The PDK used here is ASAP7 with modified .lib files: the timing, capacitance and power values were changed, while the .lef, .gds and wire RC files are unchanged. All results below are for the modified .lib, and differ from what the original PDK gives.

<file path="src/rtl/test_monitor_pkg.sv">
// Shared types and constants for the end-of-test monitor.
package test_monitor_pkg;

    typedef enum logic [2:0] {
        RUN     = 3'd0,
        SETTLE  = 3'd1,
        PASS    = 3'd2,
        FAIL    = 3'd3,
        TIMEOUT = 3'd4
    } state_t;

    localparam int unsigned DEF_DONE_REG = 26;
    localparam int unsigned DEF_PASS_REG = 27;
    localparam int unsigned DEF_TNUM_REG = 3;

    // Ceiling log2, usable in constant expressions such as port widths.
    function automatic int unsigned log2c(input int unsigned v);
        int unsigned r;
        r = 0;
        for (int unsigned i = 0; i < 32; i++) begin
            if ((64'd1 << i) < 64'(v)) r = i + 1;
        end
        return r;
    endfunction

endpackage

</file>
<file path="src/rtl/pc_trace_buf.sv">
// Circular PC trace: newest-relative read, saturating fill count, freezable.
module pc_trace_buf
    import test_monitor_pkg::*;
#(
    parameter int unsigned XLEN  = 32,
    parameter int unsigned DEPTH = 16
) (
    input  logic                    clk,
    input  logic                    rest,
    input  logic                    freeze,
    input  logic                    wr_en,
    input  logic [XLEN-1:0]         wr_pc,
    input  logic [log2c(DEPTH)-1:0] rd_idx,
    output logic [XLEN-1:0]         rd_pc,
    output logic [log2c(DEPTH):0]   cnt
);

    localparam int unsigned IW = log2c(DEPTH);

    logic [XLEN-1:0] mem [DEPTH];
    logic [IW-1:0]   wp;
    logic [IW-1:0]   rd_addr;
    logic            push;

    assign push = wr_en && !freeze;

    always_ff @(posedge clk) begin
        if (!rest) begin
            wp  <= '0;
            cnt <= '0;
        end else if (push) begin
            wp <= wp + IW'(1);
            if (cnt != (IW+1)'(DEPTH)) cnt <= cnt + (IW+1)'(1);
        end
    end

    // Storage needs no reset: reads beyond the fill count are masked to zero.
    always_ff @(posedge clk) begin
        if (rest && push) mem[wp] <= wr_pc;
    end

    assign rd_addr = wp - rd_idx - IW'(1);

    always_comb begin
        rd_pc = '0;
        if ({1'b0, rd_idx} < cnt) rd_pc = mem[rd_addr];
    end

endmodule

</file>
<file path="config.mk">
export PLATFORM = asap7
export DESIGN_NAME = pc_trace_buf
export DESIGN_NICKNAME = d
export VERILOG_FILES = /design/src/rtl/test_monitor_pkg.sv /design/src/rtl/pc_trace_buf.sv
export SDC_FILE = /design/constraint.sdc
export NUM_CORES = 1
export LEC_CHECK = 0
export BUFFER_PORTS_ARGS = -buffer_cell BUFx4_ASAP7_75t_R
export CAP_MARGIN = 10
export CORE_MARGIN = 0.75
export CORE_UTILIZATION = 64
export CORNER = WC
export CTS_BUF_LIST = BUFx4_ASAP7_75t_R BUFx8_ASAP7_75t_R
export CTS_CLUSTER_SIZE = 25
export DETAILED_ROUTE_END_ITERATION = 7
export PLACE_DENSITY_LB_ADDON = 0.15
export RECOVER_POWER = 25
export SLEW_MARGIN = 15
export SYNTH_ARGS = -nofsm -noshare
export SYNTH_HDL_FRONTEND = slang
export SYNTH_SLANG_ARGS = --single-unit
export WC_NLDM_LIB_FILES = /design/modified/asap7sc7p5t_AO_RVT_SS_nldm_211120.lib /design/modified/asap7sc7p5t_INVBUF_RVT_SS_nldm_220122.lib /design/modified/asap7sc7p5t_OA_RVT_SS_nldm_211120.lib /design/modified/asap7sc7p5t_SIMPLE_RVT_SS_nldm_211120.lib /design/modified/asap7sc7p5t_SEQ_RVT_SS_nldm_220123.lib
</file>
<file path="constraint.sdc">
# times in ps, capacitances in fF
create_clock -name clk -period 1010 [get_ports clk]
set_clock_uncertainty 5 [all_clocks]
set_input_delay 0 -clock clk [delete_from_list [all_inputs] [get_ports clk]]
set_output_delay 0 -clock clk [all_outputs]
set_load 1 [all_outputs]
</file>
<file path="asap7_excerpts/config.mk">
# Excerpt of asap7/config.mk
# A value set with ?= is a default, which the design's own settings replace.
export DONT_USE_CELLS          = *x1p*_ASAP7* *xp*_ASAP7*
export DONT_USE_CELLS          += SDF* ICG*
export PLACE_DENSITY ?= 0.60
export MIN_ROUTING_LAYER       ?= M2
export MIN_CLK_ROUTING_LAYER   ?= M4
export MAX_ROUTING_LAYER       ?= M7
</file>
<file path="asap7_excerpts/tech.lef">
# Excerpt of asap7/lef/asap7_tech_1x_201209.lef
LAYER M2
  TYPE ROUTING ;
  DIRECTION HORIZONTAL ;
  WIDTH 0.018 ;
  PITCH 0.045 0.036 ;
END M2
LAYER M3
  TYPE ROUTING ;
  DIRECTION VERTICAL ;
  PITCH 0.036 ;
  WIDTH 0.018 ;
END M3
LAYER M4
  TYPE ROUTING ;
  DIRECTION HORIZONTAL ;
  PITCH 0.048 ;
  WIDTH 0.024 ;
END M4
LAYER M5
  TYPE ROUTING ;
  DIRECTION VERTICAL ;
  PITCH 0.048 ;
  WIDTH 0.024 ;
END M5
LAYER M6
  TYPE ROUTING ;
  DIRECTION HORIZONTAL ;
  PITCH 0.064 ;
  WIDTH 0.032 ;
END M6
LAYER M7
  TYPE ROUTING ;
  DIRECTION VERTICAL ;
  PITCH 0.064 ;
  WIDTH 0.032 ;
  TYPE ROUTING ;
  DIRECTION VERTICAL ;
END M7
# Excerpt of asap7/lef/asap7sc7p5t_28_R_1x_220121a.lef
SITE asap7sc7p5t
  CLASS CORE ;
  SIZE 0.054 BY 0.270 ;
END asap7sc7p5t
</file>
<file path="asap7_excerpts/setRC.tcl">
# Excerpt of asap7/setRC.tcl
# kohm/um and fF/um, for estimates until the routed wires are extracted.
set_layer_rc -layer M2 -resistance 4.62311E-02 -capacitance 1.84542E-01
set_layer_rc -layer M3 -resistance 3.63251E-02 -capacitance 1.53955E-01
set_layer_rc -layer M4 -resistance 2.03083E-02 -capacitance 1.89434E-01
set_layer_rc -layer M5 -resistance 1.93005E-02 -capacitance 1.71593E-01
set_layer_rc -layer M6 -resistance 1.18619E-02 -capacitance 1.76146E-01
set_layer_rc -layer M7 -resistance 1.25311E-02 -capacitance 1.47030E-01
set_wire_rc -signal -resistance 3.23151E-02 -capacitance 1.73323E-01
set_wire_rc -clock -resistance 5.13971E-02 -capacitance 1.44549E-01
</file>
<file path="asap7_excerpts/modified/cells.lib">
/* modified .lib: these are not the original PDK's values */
/* An excerpt, not the whole library; the values are the modified ones that the flow read. It holds,
   for a selection of cell families, the type with the most instances after synthesis (run 1). It
   also covers part of the worst setup path after synthesis (run 1). Some of that path's arcs have
   their delay table, with only the index points near the path's slews and loads. Of an arc's
   conditions, only those that set its delay on the path are kept. Further tables are examples, with
   their first few index points only. Units and nominal conditions, the same in each file, are given
   once. Other cells, attributes and tables are omitted. */
/* /design/modified/asap7sc7p5t_AO_RVT_SS_nldm_211120.lib (modified) */
library (asap7sc7p5t_AO_RVT_SS_nldm_211120) {
  delay_model : table_lookup;
  capacitive_load_unit (1,ff);
  leakage_power_unit : "1pW";
  time_unit : "1ps";
  voltage_unit : "1V";
  input_threshold_pct_fall : 50;
  input_threshold_pct_rise : 50;
  nom_voltage : 0.63;
  output_threshold_pct_fall : 50;
  output_threshold_pct_rise : 50;
  slew_lower_threshold_pct_fall : 10;
  slew_lower_threshold_pct_rise : 10;
  slew_upper_threshold_pct_fall : 90;
  slew_upper_threshold_pct_rise : 90;
  lu_table_template (delay_template_7x7_x1) {
    variable_1 : input_net_transition;
    variable_2 : total_output_net_capacitance;
  }
  cell (AO21x1_ASAP7_75t_R) {
    area : 0.08748;
    leakage_power () {
      value : 1659.39;
    }
    pin (Y) {
      direction : output;
      function : "(A1 * A2) + (B)";
      max_capacitance : 46.08;
    }
    pin (A1) {
      direction : input;
      capacitance : 0.45791;
      rise_capacitance : 0.45791;
      fall_capacitance : 0.451283;
    }
    pin (A2) {
      direction : input;
      capacitance : 0.470144;
      rise_capacitance : 0.469932;
      fall_capacitance : 0.470144;
    }
    pin (B) {
      direction : input;
      capacitance : 0.470935;
      rise_capacitance : 0.467553;
      fall_capacitance : 0.470935;
    }
  }
  cell (AO22x2_ASAP7_75t_R) {
    area : 0.1458;
    pin (Y) {
      direction : output;
      function : "(A1 * A2) + (B1 * B2)";
      max_capacitance : 92.16;
      timing () {
        related_pin : "A2";
        timing_sense : positive_unate;
        timing_type : combinational;
        when : "(A1 * !B1 * B2)";
        cell_rise (delay_template_7x7_x1) {
          index_1 ("20, 40");
          index_2 ("1.44, 2.88");
          values ( \
            "49.189, 57.2018", \
            "58.3575, 66.3647" \
          );
        }
      }
    }
    pin (A1) {
      direction : input;
      capacitance : 0.419042;
      rise_capacitance : 0.419042;
      fall_capacitance : 0.417686;
    }
    pin (A2) {
      direction : input;
      capacitance : 0.459941;
      rise_capacitance : 0.45674;
      fall_capacitance : 0.459941;
    }
    pin (B1) {
      direction : input;
      capacitance : 0.448842;
      rise_capacitance : 0.448842;
      fall_capacitance : 0.443217;
    }
    pin (B2) {
      direction : input;
      capacitance : 0.483725;
      rise_capacitance : 0.483725;
      fall_capacitance : 0.483476;
    }
  }
}
/* /design/modified/asap7sc7p5t_INVBUF_RVT_SS_nldm_220122.lib (modified) */
library (asap7sc7p5t_INVBUF_RVT_SS_nldm_211120) {
  lu_table_template (delay_template_7x7_x1) {
    variable_1 : input_net_transition;
    variable_2 : total_output_net_capacitance;
  }
  cell (BUFx2_ASAP7_75t_R) {
    area : 0.0729;
    leakage_power () {
      value : 1621.87;
    }
    pin (Y) {
      direction : output;
      function : "A";
      max_capacitance : 92.16;
      timing () {
        related_pin : "A";
        timing_sense : positive_unate;
        timing_type : combinational;
        cell_fall (delay_template_7x7_x1) {
          index_1 ("10, 20, 40, 80, 160, 320");
          index_2 ("2.88, 5.76");
          values ( \
            "33.2949, 41.0475", \
            "36.8549, 44.5971", \
            "43.7526, 51.464", \
            "54.93, 62.9381", \
            "69.67, 78.098", \
            "88.5853, 97.7789" \
          );
        }
      }
    }
    pin (A) {
      direction : input;
      capacitance : 0.55715;
      rise_capacitance : 0.55715;
      fall_capacitance : 0.557013;
    }
  }
  cell (INVx1_ASAP7_75t_R) {
    area : 0.04374;
    leakage_power () {
      value : 516.225;
    }
    pin (Y) {
      direction : output;
      function : "!A";
      max_capacitance : 46.08;
      timing () {
        related_pin : "A";
        timing_sense : negative_unate;
        timing_type : combinational;
        cell_fall (delay_template_7x7_x1) {
          index_1 ("160, 320");
          index_2 ("1.44, 2.88, 5.76");
          values ( \
            "73.7013, 100.955, 142.249", \
            "99.9598, 138.253, 195.94" \
          );
        }
      }
    }
    pin (A) {
      direction : input;
      capacitance : 0.463013;
      rise_capacitance : 0.463013;
      fall_capacitance : 0.46249;
    }
  }
}
/* /design/modified/asap7sc7p5t_OA_RVT_SS_nldm_211120.lib (modified) */
library (asap7sc7p5t_OA_RVT_SS_nldm_211120) {
  lu_table_template (delay_template_7x7_x1) {
    variable_1 : input_net_transition;
    variable_2 : total_output_net_capacitance;
  }
  cell (OAI21x1_ASAP7_75t_R) {
    area : 0.11664;
    leakage_power () {
      value : 2119.22;
    }
    pin (Y) {
      direction : output;
      function : "(!A1 * !A2) + (!B)";
      max_capacitance : 46.08;
      timing () {
        related_pin : "A1";
        timing_sense : negative_unate;
        timing_type : combinational;
        cell_rise (delay_template_7x7_x1) {
          index_1 ("5, 10, 20");
          index_2 ("0.72, 1.44, 2.88");
          values ( \
            "15.8677, 20.7777, 30.447", \
            "17.349, 22.2357, 31.9745", \
            "20.5258, 25.4248, 35.1814" \
          );
        }
      }
    }
    pin (A1) {
      direction : input;
      capacitance : 1.0488;
      rise_capacitance : 1.0488;
      fall_capacitance : 1.03885;
    }
    pin (A2) {
      direction : input;
      capacitance : 0.891854;
      rise_capacitance : 0.891854;
      fall_capacitance : 0.889949;
    }
    pin (B) {
      direction : input;
      capacitance : 1.19091;
      rise_capacitance : 1.18997;
      fall_capacitance : 1.19091;
    }
  }
}
/* /design/modified/asap7sc7p5t_SIMPLE_RVT_SS_nldm_211120.lib (modified) */
library (asap7sc7p5t_SIMPLE_RVT_SS_nldm_211120) {
  lu_table_template (delay_template_7x7_x1) {
    variable_1 : input_net_transition;
    variable_2 : total_output_net_capacitance;
  }
  power_lut_template (power_template_7x7_x1) {
    variable_1 : input_transition_time;
    variable_2 : total_output_net_capacitance;
  }
  cell (AND3x1_ASAP7_75t_R) {
    area : 0.08748;
    leakage_power () {
      value : 2095.84;
    }
    pin (Y) {
      direction : output;
      function : "(A * B * C)";
      max_capacitance : 46.08;
      timing () {
        related_pin : "B";
        timing_sense : positive_unate;
        timing_type : combinational;
        cell_fall (delay_template_7x7_x1) {
          index_1 ("10, 20, 40");
          index_2 ("0.72, 1.44");
          values ( \
            "35.0149, 41.1095", \
            "40.5749, 46.6822", \
            "50.0396, 56.3127" \
          );
        }
      }
      internal_power () {
        related_pin : "C";
        rise_power (power_template_7x7_x1) {
          index_1 ("5, 10, 20");
          index_2 ("0.72, 1.44, 2.88");
          values ( \
            "0.130041, 0.134874, 0.139843", \
            "0.126938, 0.131663, 0.136627", \
            "0.122615, 0.127041, 0.131898" \
          );
        }
      }
    }
    pin (A) {
      direction : input;
      capacitance : 0.592561;
      rise_capacitance : 0.59081;
      fall_capacitance : 0.592561;
    }
    pin (B) {
      direction : input;
      capacitance : 0.552024;
      rise_capacitance : 0.552024;
      fall_capacitance : 0.542143;
    }
    pin (C) {
      direction : input;
      capacitance : 0.55117;
      rise_capacitance : 0.55117;
      fall_capacitance : 0.53938;
    }
  }
  cell (FAx1_ASAP7_75t_R) {
    area : 0.20412;
    leakage_power () {
      value : 3161.48;
    }
    pin (CON) {
      direction : output;
      function : "(!A * !B) + (!A * !CI) + (!B * !CI)";
      max_capacitance : 46.08;
    }
    pin (SN) {
      direction : output;
      function : "(A * B * !CI) + (A * !B * CI) + (!A * B * CI) + (!A * !B * !CI)";
      max_capacitance : 46.08;
      timing () {
        related_pin : "B";
        timing_sense : non_unate;
        timing_type : combinational;
        cell_rise (delay_template_7x7_x1) {
          index_1 ("20, 40, 80");
          index_2 ("1.44, 2.88");
          values ( \
            "105.808, 162.431", \
            "114.866, 171.482", \
            "133.878, 191.314" \
          );
        }
      }
    }
    pin (A) {
      direction : input;
      capacitance : 1.91682;
      rise_capacitance : 1.91682;
      fall_capacitance : 1.91306;
    }
    pin (B) {
      direction : input;
      capacitance : 2.09734;
      rise_capacitance : 2.09618;
      fall_capacitance : 2.09734;
    }
    pin (CI) {
      direction : input;
      capacitance : 1.59155;
      rise_capacitance : 1.58631;
      fall_capacitance : 1.59155;
    }
  }
  cell (NAND2x1_ASAP7_75t_R) {
    area : 0.08748;
    leakage_power () {
      value : 1203.48;
    }
    pin (Y) {
      direction : output;
      function : "(!A) + (!B)";
      max_capacitance : 46.08;
      timing () {
        related_pin : "A";
        timing_sense : negative_unate;
        timing_type : combinational;
        cell_rise (delay_template_7x7_x1) {
          index_1 ("10, 20, 40, 80");
          index_2 ("0.72, 1.44");
          values ( \
            "20.7755, 26.7621", \
            "25.1995, 31.1498", \
            "33.5387, 40.3532", \
            "45.2838, 54.5847" \
          );
        }
      }
    }
    pin (A) {
      direction : input;
      capacitance : 0.813911;
      rise_capacitance : 0.813911;
      fall_capacitance : 0.78533;
    }
    pin (B) {
      direction : input;
      capacitance : 0.813511;
      rise_capacitance : 0.81343;
      fall_capacitance : 0.813511;
    }
  }
  cell (NOR2x1_ASAP7_75t_R) {
    area : 0.08748;
    leakage_power () {
      value : 933.246;
    }
    pin (Y) {
      direction : output;
      function : "(!A * !B)";
      max_capacitance : 46.08;
      timing () {
        related_pin : "A";
        timing_sense : negative_unate;
        timing_type : combinational;
        cell_rise (delay_template_7x7_x1) {
          index_1 ("5, 10, 20");
          index_2 ("0.72, 1.44");
          values ( \
            "18.8253, 25.103", \
            "21.0287, 27.3529", \
            "24.843, 31.2144" \
          );
        }
      }
      internal_power () {
        related_pin : "B";
        rise_power (power_template_7x7_x1) {
          index_1 ("5, 10, 20");
          index_2 ("0.72, 1.44");
          values ( \
            "0.184435, 0.187119", \
            "0.17949, 0.18271", \
            "0.175501, 0.17812" \
          );
        }
      }
    }
    pin (A) {
      direction : input;
      capacitance : 0.893195;
      rise_capacitance : 0.867437;
      fall_capacitance : 0.893195;
    }
    pin (B) {
      direction : input;
      capacitance : 0.907871;
      rise_capacitance : 0.907871;
      fall_capacitance : 0.906234;
    }
  }
  cell (OR5x1_ASAP7_75t_R) {
    area : 0.11664;
    leakage_power () {
      value : 1222.14;
    }
    pin (Y) {
      direction : output;
      function : "(A) + (B) + (C) + (D) + (E)";
      max_capacitance : 46.08;
      timing () {
        related_pin : "D";
        timing_sense : positive_unate;
        timing_type : combinational;
        cell_fall (delay_template_7x7_x1) {
          index_1 ("10, 20");
          index_2 ("0.72, 1.44, 2.88");
          values ( \
            "71.3771, 78.5347, 89.8253", \
            "73.3476, 80.5037, 91.805" \
          );
        }
      }
    }
    pin (A) {
      direction : input;
      capacitance : 0.454075;
      rise_capacitance : 0.454075;
      fall_capacitance : 0.452117;
    }
    pin (B) {
      direction : input;
      capacitance : 0.408655;
      rise_capacitance : 0.402793;
      fall_capacitance : 0.408655;
    }
    pin (C) {
      direction : input;
      capacitance : 0.407202;
      rise_capacitance : 0.399571;
      fall_capacitance : 0.407202;
    }
    pin (D) {
      direction : input;
      capacitance : 0.408406;
      rise_capacitance : 0.399417;
      fall_capacitance : 0.408406;
    }
    pin (E) {
      direction : input;
      capacitance : 0.44337;
      rise_capacitance : 0.433452;
      fall_capacitance : 0.44337;
    }
  }
  cell (XNOR2x2_ASAP7_75t_R) {
    area : 0.16038;
    leakage_power () {
      value : 4165.55;
    }
    pin (Y) {
      direction : output;
      function : "(A * B) + (!A * !B)";
      max_capacitance : 92.16;
      timing () {
        related_pin : "A";
        timing_sense : positive_unate;
        timing_type : combinational;
        when : "B";
        cell_rise (delay_template_7x7_x1) {
          index_1 ("5, 10, 20");
          index_2 ("1.44, 2.88, 5.76");
          values ( \
            "33.8372, 40.0819, 50.8716", \
            "35.2415, 41.4883, 52.2791", \
            "38.0092, 44.2446, 55.0387" \
          );
        }
      }
    }
    pin (A) {
      direction : input;
      capacitance : 0.839038;
      rise_capacitance : 0.838281;
      fall_capacitance : 0.839038;
    }
    pin (B) {
      direction : input;
      capacitance : 0.798676;
      rise_capacitance : 0.798676;
      fall_capacitance : 0.719493;
    }
  }
}
/* /design/modified/asap7sc7p5t_SEQ_RVT_SS_nldm_220123.lib (modified) */
library (asap7sc7p5t_SEQ_RVT_SS_nldm_220123) {
  lu_table_template (delay_template_7x7) {
    variable_1 : input_net_transition;
    variable_2 : total_output_net_capacitance;
  }
  power_lut_template (passive_power_template_7x1) {
    variable_1 : input_transition_time;
  }
  cell (DFFHQNx1_ASAP7_75t_R) {
    area : 0.2916;
    leakage_power () {
      value : 2613.04;
    }
    pin (QN) {
      direction : output;
      function : "IQN";
      max_capacitance : 46.08;
      timing () {
        related_pin : "CLK";
        timing_sense : non_unate;
        timing_type : rising_edge;
        cell_rise (delay_template_7x7) {
          index_1 ("5, 10");
          index_2 ("5.76, 11.52");
          values ( \
            "160.831, 216.309", \
            "163.465, 218.947" \
          );
        }
      }
    }
    pin (CLK) {
      direction : input;
      capacitance : 0.397508;
      rise_capacitance : 0.397445;
      fall_capacitance : 0.397508;
      internal_power () {
        when : "(!D * !QN)";
        fall_power (passive_power_template_7x1) {
          index_1 ("5, 10, 20");
          values ( \
            "0.744648, 0.741178, 0.734418" \
          );
        }
      }
    }
    pin (D) {
      direction : input;
      capacitance : 0.467006;
      rise_capacitance : 0.467006;
      fall_capacitance : 0.461605;
    }
    ff (IQN,IQNN) {
      clocked_on : "CLK";
      next_state : "!D";
    }
  }
}
</file>
(results with the modified .lib)
Use of the excerpt's cells after synthesis (run 1):

Instances and area
* DFFHQNx1: count 521, area 151.924 um^2
* AND3x1: count 521, area 45.577 um^2
* NOR2x1: count 516, area 45.140 um^2
* AO21x1: count 465, area 40.678 um^2
* BUFx2: count 214, area 15.601 um^2
* OR5x1: count 128, area 14.930 um^2
* NAND2x1: count 66, area 5.774 um^2
* AO22x2: count 32, area 4.666 um^2
* XNOR2x2: count 10, area 1.604 um^2
* INVx1: count 8, area 0.350 um^2
* OAI21x1: count 3, area 0.350 um^2
* FAx1: count 1, area 0.204 um^2
* types not in the excerpt (26): count 145, area 16.854 um^2
* total: count 2630, area 343.651 um^2

Slew, load and delay along the worst setup path after synthesis (run 1):

OpenSTA, ideal clock, no wires.

* kind: flip-flop to output port
* launch clock arrival: 0.0 ps

Arcs
* DFFHQNx1: timing arc CLK to QN, edge in and out rise to rise, slew at the input 0.0 ps, output load 6.75 fF, arc delay 167.8 ps, arrival at the output 167.8 ps
* INVx5: timing arc A to Y, edge in and out rise to fall, slew at the input 161.4 ps, output load 3.86 fF, arc delay 53.9 ps, arrival at the output 221.7 ps
* FAx1: timing arc B to SN, edge in and out fall to rise, slew at the input 64.6 ps, output load 2.69 fF, arc delay 176.2 ps, arrival at the output 397.9 ps
* INVx1: timing arc A to Y, edge in and out rise to fall, slew at the input 198.9 ps, output load 2.23 fF, arc delay 96.5 ps, arrival at the output 494.4 ps
* BUFx2: timing arc A to Y, edge in and out fall to fall, slew at the input 109.6 ps, output load 5.57 fF, arc delay 68.0 ps, arrival at the output 562.4 ps
* BUFx2: timing arc A to Y, edge in and out fall to fall, slew at the input 36.9 ps, output load 5.42 fF, arc delay 49.5 ps, arrival at the output 611.9 ps
* AND3x1: timing arc B to Y, edge in and out fall to fall, slew at the input 33.4 ps, output load 0.41 fF, arc delay 44.2 ps, arrival at the output 656.1 ps
* OR5x1: timing arc D to Y, edge in and out fall to fall, slew at the input 17.0 ps, output load 0.79 fF, arc delay 73.4 ps, arrival at the output 729.5 ps
* NAND2x1: timing arc A to Y, edge in and out fall to rise, slew at the input 27.1 ps, output load 0.46 fF, arc delay 25.9 ps, arrival at the output 755.4 ps
* AO22x2: timing arc A2 to Y, edge in and out rise to rise, slew at the input 25.8 ps, output load 1.00 fF, arc delay 49.4 ps, arrival at the output 804.8 ps

* arrival time: 804.8 ps
* data required time: 1005.0 ps
* slack: 200.2 ps

(results with the modified .lib)
==> results of run 1 <==
[power by group]
group	total (mW)	switching (mW)	leakage, nW	internal [mW]
clock network	0.340	0.160	233	0.180
logic	0.177	0.0802	2740	0.0937
registers	0.900	0.0209	1430	0.878
[sequential cells by signal, summed over array words and instances (netlist names)]
register,flops
wp,4
mem,512
cnt,5
[metal layers]
layer	routed length, um	global-route usage
M6	0	0
M2	2789	0.3493
M3	3569	0.2910
M4	921	0.03404
M5	113	0.01900
M7	0	0
[kinds of logic after synthesis]
kind of cell / count (synthesis)
simple gates: 1261
xor+xnor: 11
compound gates: 558
fa+ha+maj: 1
buf+inv: 278
flops: 521
[area by class of cell]
type / instances / area [um^2] / area share
Clock buffer: 77 / 13.47 / 0.03700
Clock inverter: 26 / 1.793 / 0.004925
Inverter: 11 / 0.6269 / 0.001722
Multi-Input combinational cell: 1831 / 168.3 / 0.4621
Sequential cell: 521 / 151.9 / 0.4172
Tap cell: 170 / 4.957 / 0.01361
Timing Repair Buffer: 247 / 23.09 / 0.06342
[worst max path at each step]
stage | slack [ps] | end
after CTS | 41 | rd_pc[9]
final | 17 | rd_pc[13]
after detailed placement | 126 | rd_pc[20]
after global routing | 12 | rd_pc[7]
after global placement | 142 | rd_pc[14]
after floorplan | 200 | rd_pc[15]
[tightest hold or removal path: stages]
cell,delay [ps]
BUFx2,27
BUFx4,39
BUFx2,47
AO21x1,53
[stage by stage]
step | hold WS, ps | instances | worst slack [ps]
final | 6.347 | 2883 | 16.71
after global routing | 0.1357 | 2883 | 12.04
after CTS | 0.02391 | 2880 | 40.65
after detailed placement | 63.36 | 2649 | 125.7
after global placement | 63.32 | 2649 | 141.9
after floorplan | 10.89 | 2630 | 200.2
[cell usage in the layout (no fill, tap or decap), types with 2 or more instances in the layout]
| cell type | synthesis | layout |
|---|---|---|
| BUFx24 | 0 | 3 |
| AO22x2 | 32 | 32 |
| OA211x2 | 2 | 2 |
| OA21x2 | 2 | 2 |
| BUFx6f | 7 | 10 |
| AND2x4 | 12 | 3 |
| OA22x2 | 2 | 2 |
| AND5x1 | 1 | 4 |
| NAND2x1 | 66 | 66 |
| XNOR2x2 | 10 | 10 |
| BUFx5 | 1 | 7 |
| NOR2x1 | 516 | 517 |
| INVx1 | 8 | 23 |
| AO21x2 | 48 | 48 |
| BUFx4 | 0 | 76 |
| BUFx2 | 214 | 138 |
| OR5x1 | 128 | 128 |
| BUFx8 | 0 | 78 |
| BUFx3 | 38 | 8 |
| OR3x1 | 2 | 2 |
| DFFHQNx1 | 521 | 520 |
| OAI21x1 | 3 | 3 |
| INVx3 | 0 | 7 |
| AND3x1 | 521 | 521 |
| AND2x2 | 8 | 17 |
| INVx5 | 1 | 2 |
| AO21x1 | 465 | 465 |
| INVx4 | 1 | 4 |
| BUFx10 | 0 | 4 |
[timing repair]
item	in CTS	in global routing
endpoints found under the hold margin	521	4
setup endpoints to repair	26	4
hold buffers	127	1
pin swaps	1	1
gates resized for setup	1	1
setup buffers	1	0
==> results.txt, run 1 <==
status: complete, but fails checks
failing checks: max-slew violations
Worst R2R Start: wp[0]
Worst setup EP type: primary output
Hold Crit Class: in -> reg
post-route ant nets: 0
largest area contributor in the synthesized netlist: DFFHQNx1
Commonest cells post-synth: 521 x AND3x1, 521 x DFFHQNx1, 516 x NOR2x1, 465 x AO21x1, 214 x BUFx2
Die W: 24.67 um
top-area cell type share of the netlist area: 0.4421
DR pass1 iterations: 4
share of cells above drive strength 1: 0.1692
HPWL Detailed: 3.861 mm
Placed Area: 339.7 um^2
PortBufs: 76
Required @ worst endpoint: 1005 ps
Placer Congestion: 0.5539
Critical Path AT: 988 ps
Max Fanout on Critical Path: 111
WP depth: 9
CTS root buf: BUFx8
Die Y-Extent: 24.67 um
Max VDD drop: 0.001151 V
synthesized cell area: 343.7 um^2
Max Fclk: 1007 MHz
largest family of logic cells by synthesized area: simple AND/OR/NAND/NOR gates
register area share after synthesis: 0.4421
min Tclk post-route: 993.3 ps
Crit path max-delay family: buffers and inverters
# clock sinks: 521
core area: 531.7 um^2
vias in the first global route: 21,610
Slew Viols, Final: 373
nets: 2,710
XOR/XNOR Fraction of Synth Area: 0.005134
critical-path cell list: INVx5 > FAx1 > BUFx8 > BUFx10 > AND3x1 > OR5x1 > NAND2x1 > AO22x2 > BUFx4
H-tree depth: 2
RSZ-0062 raised after global routing: false
cts bufs inserted: 57
Yosys Warn Count: 1
die area: 608.7 um^2
pwr/cell area: 3892 nW/um^2
static leakage: 4396 nW
Compound-Gate Fraction of Synth Area: 0.1511
reg2reg setup slack: 162 ps
vias per cell: 8.317
worst reg2reg path depth: 8
Slew HR: -0.5240
ant diodes: 0
largest cells by area after synthesis: DFFHQNx1 44%, AND3x1 13%, NOR2x1 13%, AO21x1 12%, BUFx2 4.5%
hold path cells: 4
Yosys cell types: 38
Final Hold Vio Count: 0
routed vias: 23,980
I/O pin count: 77
WP buf/inv: 4
final setup violation count: 0
critical path type: reg -> out
CP Launch Type: register
CTS clk-pin slew, worst paths: 23 ps
period utilization: 0.9835
Hold Startpoint: wr_pc[29]
first-pass GRT wire length: 11.34 mm
post-synthesis simple-gate area fraction: 0.3361
Synth Area per Inst: 0.1307 um^2
final instance area: 364.2 um^2
routed len/inst: 2.565 um
Worst path slowest cell: DFFHQNx2
post-synthesis register bit count: 521
# rows: 85
maximum buffer depth of the clock tree: 3
adder-cell share of the synthesized area: 0.0005940
Design Power: 1.417 mW
share of flip-flops with an asynchronous set or reset: 0
Worst Tran Pin Value: 487.7 ps
initial cell density of the core: 0.6464
total negative slack: 0 ps
iteration-0 DRC count of the detailed router: 638
syn_nets: 2,671
Hold EP: mem[13][29]
largest net degree at the start of global routing: 153
final wirelength: 7.394 mm
CP max stage delay: 152 ps
DRC: 0
Worst-Skew Late Latency: 130 ps
prevailing post-synth register cell: DFFHQNx1
total grt overflow: 0
Max-Cap Viols: 0
Fillers: 2,625
GR Util All Layers: 0.1426
area added between synthesis and finish: 5.965%
Critical path origin: wp[1]
Final Util: 0.6849
CTS tree: built
Syn Inst Count: 2,630
reg-to-reg endpoint: mem[13][27]
(Power assumes the default switching activity.)
==> inputs of run 2 (changes only) <==
--- a/config.mk
+++ b/config.mk
@@ -8,7 +8,7 @@
 export BUFFER_PORTS_ARGS = -buffer_cell BUFx4_ASAP7_75t_R
 export CAP_MARGIN = 10
 export CORE_MARGIN = 0.75
-export CORE_UTILIZATION = 64
+export CORE_UTILIZATION = 58
 export CORNER = WC
 export CTS_BUF_LIST = BUFx4_ASAP7_75t_R BUFx8_ASAP7_75t_R
 export CTS_CLUSTER_SIZE = 25
==> constraint.sdc (replaced) <==
# times in ps, capacitances in fF
create_clock -name clk -period 800 [get_ports clk]
set_clock_uncertainty 5 [all_clocks]
set_input_delay 0 -clock clk [delete_from_list [all_inputs] [get_ports clk]]
set_output_delay 0 -clock clk [all_outputs]
set_load 1 [all_outputs]
(results with the modified .lib)
==> results.txt, run 2 (synthesized netlist as in run 1, its figures left out) <==
status: complete, but fails checks (unchanged)
failing checks: negative setup slack (was max-slew violations)
FF+latch area: 151.9 um^2 (unchanged)
I/O pin count: 77 (unchanged)
worst reg2reg path depth: 9 (was 8)
CTS clk-pin slew, worst paths: 23 ps (about the same)
max reg flops: 512 (unchanged)
Slew HR: 0.2114 (was -0.5240)
PortBufs: 76 (unchanged)
Die Y-Extent: 25.84 um (was 24.67 um)
routed len/inst: 2.768 um (was 2.565 um)
ant diodes: 0 (unchanged)
final setup violation count: 32 (was 0)
# clock sinks: 521 (unchanged)
vias per cell: 8.458 (was 8.317)
CTS tree: built (unchanged)
commonest non-fill, non-tap cell in the layout: AND3x1 (unchanged)
Max VDD drop: 0.001483 V (was 0.001151 V)
Largest Register: mem (unchanged)
H-tree depth: 2 (unchanged)
Regs by FF count: mem: 512 flops, cnt: 5 flops, wp: 4 flops (unchanged)
CP Launch Type: register (unchanged)
Worst Tran Pin Value: 252.4 ps (was 487.7 ps)
Max Fanout on Critical Path: 16 (was 111)
multi-input logic area: 169.4 um^2 (was 168.3 um^2)
critical path type: reg -> out (unchanged)
Hold Crit Class: in -> reg (unchanged)
final wirelength: 8.098 mm (was 7.394 mm)
GR Util All Layers: 0.1415 (was 0.1426)
min Tclk post-route: 831.0 ps
DRC: 0 (unchanged)
static leakage: 4643 nW (was 4396 nW)
Design Power: 1.784 mW (was 1.417 mW)
largest net degree at the start of global routing: 108 (was 153)
Hold Startpoint: wr_pc[30] (was wr_pc[29])
commonest non-fill, non-tap cells in the layout: 521 x AND3x1, 520 x DFFHQNx1, 516 x NOR2x1 (was 521 x AND3x1, 520 x DFFHQNx1, 517 x NOR2x1)
Critical Path AT: 826 ps (was 988 ps)
first-pass GRT wire length: 12.09 mm (was 11.34 mm)
total grt overflow: 0 (unchanged)
pwr/cell area: 4768 nW/um^2 (was 3892 nW/um^2)
Required @ worst endpoint: 795 ps (was 1005 ps)
hold path cells: 4 (unchanged)
post-route ant nets: 0 (unchanged)
CP max stage delay: 150 ps (was 152 ps)
Max-Cap Viols: 0 (unchanged)
Fillers: 2,896 (was 2,625)
Slew Viols, Final: 0 (was 373)
Hold EP: mem[14][30] (was mem[13][29])
Worst-Skew Late Latency: 128 ps (was 130 ps)
iteration-0 DRC count of the detailed router: 531 (was 638)
period utilization: 1.039
Max Fclk: 1203 MHz
# rows: 89 (was 85)
final instance area: 374.2 um^2 (was 364.2 um^2)
Final Hold Vio Count: 0 (unchanged)
critical-path cell list: INVx5 > FAx1 > BUFx3 > INVx11 > BUFx6f > BUFx16f > AND3x1 > OR5x1 > NAND2x1 > AO22x2 > BUFx6f (was INVx5 > FAx1 > BUFx8 > BUFx10 > AND3x1 > OR5x1 > NAND2x1 > AO22x2 > BUFx4)
routed vias: 24,750 (was 23,980)
Worst setup EP type: primary output (unchanged)
final setup margin: -31.04 ps (was 16.71 ps)
core area: 583.9 um^2 (was 531.7 um^2)
reg2reg setup slack: 60 ps (was 162 ps)
share of cells above drive strength 1: 0.1801 (was 0.1692)
die area: 667.8 um^2 (was 608.7 um^2)
Worst R2R Start: wp[1] (was wp[0])
area added between synthesis and finish: 8.876% (was 5.965%)
Placed Area: 341.4 um^2 (was 339.7 um^2)
Worst path slowest cell: DFFHQNx2 (unchanged)
RSZ-0062 raised after global routing: true (was false)
DR pass1 iterations: 4 (unchanged)
most used cell along the critical path: BUFx6f
Placer Congestion: 0.5423 (was 0.5539)
maximum buffer depth of the clock tree: 3 (unchanged)
initial cell density of the core: 0.5885 (was 0.6464)
nets: 2,749 (was 2,710)
CTS root buf: BUFx8 (unchanged)
Die W: 25.84 um (was 24.67 um)
cts bufs inserted: 55 (was 57)
vias in the first global route: 21,850 (was 21,610)
HPWL Detailed: 3.912 mm (was 3.861 mm)
reg-to-reg endpoint: mem[2][26] (was mem[13][27])
[run 2: cell count changes in the layout (fill, tap and decap cells not counted), moves of 3 or more]
cell / change
BUFx6f: +35
INVx1: +3
AND5x2: +3
BUFx4: -31
AND2x4: +9
BUFx2: +3
BUFx16f: +7
BUFx12f: +20
AND5x1: -3
AND2x2: -9
BUFx8: -11
[run 2: worst max path at each step]
stage          startpoint        end  slack, ps  depth (start not counted)
5_1_grt             wp[1]  rd_pc[27]        -61                         11
3_3_place_gp        wp[1]  rd_pc[14]         81                          9
3_5_place_dp        wp[1]  rd_pc[21]         80                          9
4_1_cts             wp[1]  rd_pc[27]        -28                         11
2_1_floorplan       wp[1]  rd_pc[15]          5                          9
6_report            wp[1]  rd_pc[27]        -31                         11
[run 2: critical path, delay by kind of cell, from the launching register on]
family | cells | cell delay [ps]
AO/OA/AOI/OAI | 1 | 60
adder cells (fa/ha/maj) | 1 | 91
buffers and inverters | 6 | 234
flip-flops | 1 | 150
AND/OR/NAND/NOR | 3 | 151
[run 2: per-layer routing]
layer	vias to the layer above	GRT usage	wire length (um)
M1	9326	-	-
M2	13440	0.3562	3075
M3	1829	0.2811	3795
M4	155	0.03401	1103
M5	2	0.01782	123
M6	0	0	0
M7	-	0	0
[run 2: final cells by class]
type / count / share of cell area
clock inverters: 32 / 0.005027
well taps: 178 / 0.01387
multi-input cells: 1831 / 0.4527
repair buffers: 288 / 0.08994
clock buffers: 65 / 0.03040
inverters: 11 / 0.001987
flip-flops and latches: 521 / 0.4061
[run 2: per-stage QoR]
stage / std cells / hold WS, ps / TNS (ps) / util / setup slack, ps
floorplan: 2630 / 10.89 / 0 / - / 5.417
global placement: 2669 / 62.89 / 0 / 0.5847 / 81.19
detailed placement: 2669 / 63.23 / 0 / 0.5847 / 79.89
CTS: 2915 / 0.1185 / -630.2 / 0.6362 / -28.13
global route: 2926 / 0.9048 / -1713 / 0.6407 / -61.45
finish: 2926 / 7.949 / -674.4 / 0.6407 / -31.04
[run 2: repair_timing]
item / CTS / global route
endpoints found under the setup margin: 32 / 32
gates resized for setup: 100 / 25
gates cloned: 19 / 5
setup buffers: 6 / 2
pin swaps: 53 / 38
hold endpoints to repair: 521 / 12
hold buffers: 124 / 4
[run 2: power by group]
| group | total [mW] | switching, mW | internal, mW | leakage, nW |
|---|---|---|---|---|
| combinational | 0.254 | 0.114 | 0.138 | 3020 |
| sequential | 1.14 | 0.0267 | 1.11 | 1430 |
| clock | 0.393 | 0.198 | 0.195 | 201 |
==> inputs of run 3 (changes only) <==
--- a/config.mk
+++ b/config.mk
@@ -5,7 +5,7 @@
 export SDC_FILE = /design/constraint.sdc
 export NUM_CORES = 1
 export LEC_CHECK = 0
-export BUFFER_PORTS_ARGS = -buffer_cell BUFx4_ASAP7_75t_R
+export BUFFER_PORTS_ARGS = -buffer_cell BUFx2_ASAP7_75t_R
 export CAP_MARGIN = 10
 export CORE_MARGIN = 0.75
 export CORE_UTILIZATION = 58
@@ -13,9 +13,9 @@
 export CTS_BUF_LIST = BUFx4_ASAP7_75t_R BUFx8_ASAP7_75t_R
 export CTS_CLUSTER_SIZE = 25
 export DETAILED_ROUTE_END_ITERATION = 7
-export PLACE_DENSITY_LB_ADDON = 0.15
+export PLACE_DENSITY = 0.89
 export RECOVER_POWER = 25
-export SLEW_MARGIN = 15
+export SLEW_MARGIN = 20
 export SYNTH_ARGS = -nofsm -noshare
 export SYNTH_HDL_FRONTEND = slang
 export SYNTH_SLANG_ARGS = --single-unit
(results with the modified .lib)
==> results.txt, run 3 (synthesized netlist as in run 1, its figures left out) <==
DRC: 0 (unchanged)
Regs by FF count: mem: 512 flops, cnt: 5 flops, wp: 4 flops (unchanged)
Worst setup EP type: primary output (unchanged)
routed len/inst: 2.817 um (was 2.768 um)
pwr/cell area: 4772 nW/um^2 (was 4768 nW/um^2)
Die Y-Extent: 25.84 um (unchanged)
failing checks: max-slew violations, negative setup slack (was negative setup slack)
cts bufs inserted: 54 (was 55)
min Tclk post-route: 882.3 ps (was 831.0 ps)
Worst path slowest cell: DFFHQNx2 (unchanged)
iteration-0 DRC count of the detailed router: 848 (was 531)
GR Util All Layers: 0.1359 (was 0.1415)
Worst-Skew Late Latency: 127 ps (was 128 ps)
Max Fanout on Critical Path: 13 (was 16)
total grt overflow: 0 (unchanged)
nets: 2,777 (was 2,749)
# clock sinks: 521 (unchanged)
CTS clk-pin slew, worst paths: 23 ps (about the same)
final setup violation count: 32 (unchanged)
Final Hold Vio Count: 0 (unchanged)
first-pass GRT wire length: 11.90 mm (was 12.09 mm)
Final Util: 0.6457 (was 0.6407)
CP max stage delay: 151 ps (was 150 ps)
commonest non-fill, non-tap cell in the layout: AND3x1 (unchanged)
static leakage: 4618 nW (was 4643 nW)
# rows: 89 (unchanged)
Slew Viols, Final: 14 (was 0)
DR WL M3: 4.208 mm (was 3.795 mm)
status: complete, but fails checks (unchanged)
PortBufs: 76 (unchanged)
maximum buffer depth of the clock tree: 3 (unchanged)
commonest non-fill, non-tap cells in the layout: 521 x AND3x1, 520 x DFFHQNx1, 516 x NOR2x1 (unchanged)
die area: 667.8 um^2 (unchanged)
routed vias: 25,810 (was 24,750)
vias in the first global route: 22,740 (was 21,850)
ant diodes: 0 (unchanged)
I/O pin count: 77 (unchanged)
final wirelength: 8.322 mm (was 8.098 mm)
Required @ worst endpoint: 795 ps (about the same)
core area: 583.9 um^2 (unchanged)
largest net degree at the start of global routing: 131 (was 108)
Worst Tran Pin Value: 322.7 ps (was 252.4 ps)
Worst R2R Start: wp[1] (unchanged)
Critical Path AT: 877 ps (was 826 ps)
wire length on M2: 2.521 mm (was 3.075 mm)
Die W: 25.84 um (unchanged)
vias per cell: 8.738 (was 8.458)
Placed Area: 339.2 um^2 (was 341.4 um^2)
RSZ-0062 raised after global routing: true (unchanged)
Hold Crit Class: in -> reg (unchanged)
Hold Startpoint: rest (was wr_pc[30])
M4 routed WL: 1.402 mm (was 1.103 mm)
HPWL Detailed: 3.956 mm (was 3.912 mm)
Slew HR: -0.008343 (was 0.2114)
post-route ant nets: 0 (unchanged)
Largest Register: mem (unchanged)
Max Fclk: 1133 MHz (was 1203 MHz)
CP Launch Type: register (unchanged)
Max VDD drop: 0.001651 V (was 0.001483 V)
final setup margin: -82.34 ps (was -31.04 ps)
period utilization: 1.103 (was 1.039)
CTS root buf: BUFx8 (unchanged)
DR pass1 iterations: 6 (was 4)
area added between synthesis and finish: 9.716% (was 8.876%)
CTS tree: built (unchanged)
Critical path origin: wp[1] (unchanged)
H-tree depth: 2 (unchanged)
initial cell density of the core: 0.5885 (unchanged)
critical-path cell list: INVx5 > FAx1 > BUFx5 > BUFx16f > BUFx10 > AND3x1 > OR5x1 > NAND2x1 > AO22x2 > BUFx3 (was INVx5 > FAx1 > BUFx3 > INVx11 > BUFx6f > BUFx16f > AND3x1 > OR5x1 > NAND2x1 > AO22x2 > BUFx6f)
Max-Cap Viols: 0 (unchanged)
max reg flops: 512 (unchanged)
share of cells above drive strength 1: 0.1873 (was 0.1801)
critical path type: reg -> out (unchanged)
Placer Congestion: 0.5579 (was 0.5423)
final instance area: 377.0 um^2 (was 374.2 um^2)
## run 3: cell count changes in the layout (fill, tap and decap cells not counted), moves of 4 or more
cell     delta
BUFx24      +4
BUFx4      -45
BUFx3      +21
BUFx16f     +9
BUFx2      +65
AND2x4      -4
BUFx6f     -23
AND2x2      +4
## run 3: final timing paths
check,end,slack (ps),cells after the start
max,rd_pc[22],-82,10
min,cnt[2],11,5
max reg2reg,mem[11][11],55,8
min reg2reg,mem[14][23],153,2
## run 3: final cells by class
cell class	count	area, um^2
multi-input cells	1831	169.1
repair buffers	316	36.48
well taps	178	5.190
repair inverters	1	0.1895
clock inverters	31	1.968
flip-flops and latches	521	151.9
clock buffers	65	11.37
inverters	11	0.7582
fillers	2356	206.9
## run 3: through the flow
step                std cells  worst slack, ps  setup TNS, ps  hold slack, ps  total power, mW
floorplan                2630            5.417              0           10.89            1.358
global placement         2664            53.67              0           63.73            1.374
detailed placement       2664            53.93              0           65.61            1.378
CTS                      2919           -56.92          -1575           5.911            1.760
global route             2954           -102.4          -2906           9.013            1.822
finish                   2954           -82.34          -2178           10.77            1.799
## run 3: what timing repair did
| action | in CTS | in global routing |
|---|---|---|
| pin swaps | 27 | 57 |
| setup buffers | 9 | 10 |
| hold endpoints to repair | 521 | 0 |
| gates cloned | 12 | 24 |
| gates resized for setup | 32 | 77 |
| hold buffers | 138 | 0 |
| endpoints found under the setup margin | 32 | 32 |
## run 3: where the power goes
group	internal (mW)	switching [mW]
combinational	0.147	0.119
clock	0.195	0.198
sequential	1.11	0.0271
total	1.45	0.345
## run 3: routing by layer
layer | track usage | vias up | share of wire
M7 | 0 | - | 0
M6 | 0 | 0 | 0
M5 | 0.02125 | 2 | 0.023
M4 | 0.03072 | 222 | 0.17
M3 | 0.2895 | 2542 | 0.51
M2 | 0.3161 | 13660 | 0.30
M1 | - | 9382 | -
## run 3: critical path, delay by kind of cell, from the launching register on
kind                     cells  cell delay (ps)
adder cells (fa/ha/maj)      1              128
flip-flops                   1              151
buffers and inverters        5              245
AND/OR/NAND/NOR              3              147
AO/OA/AOI/OAI                1               52
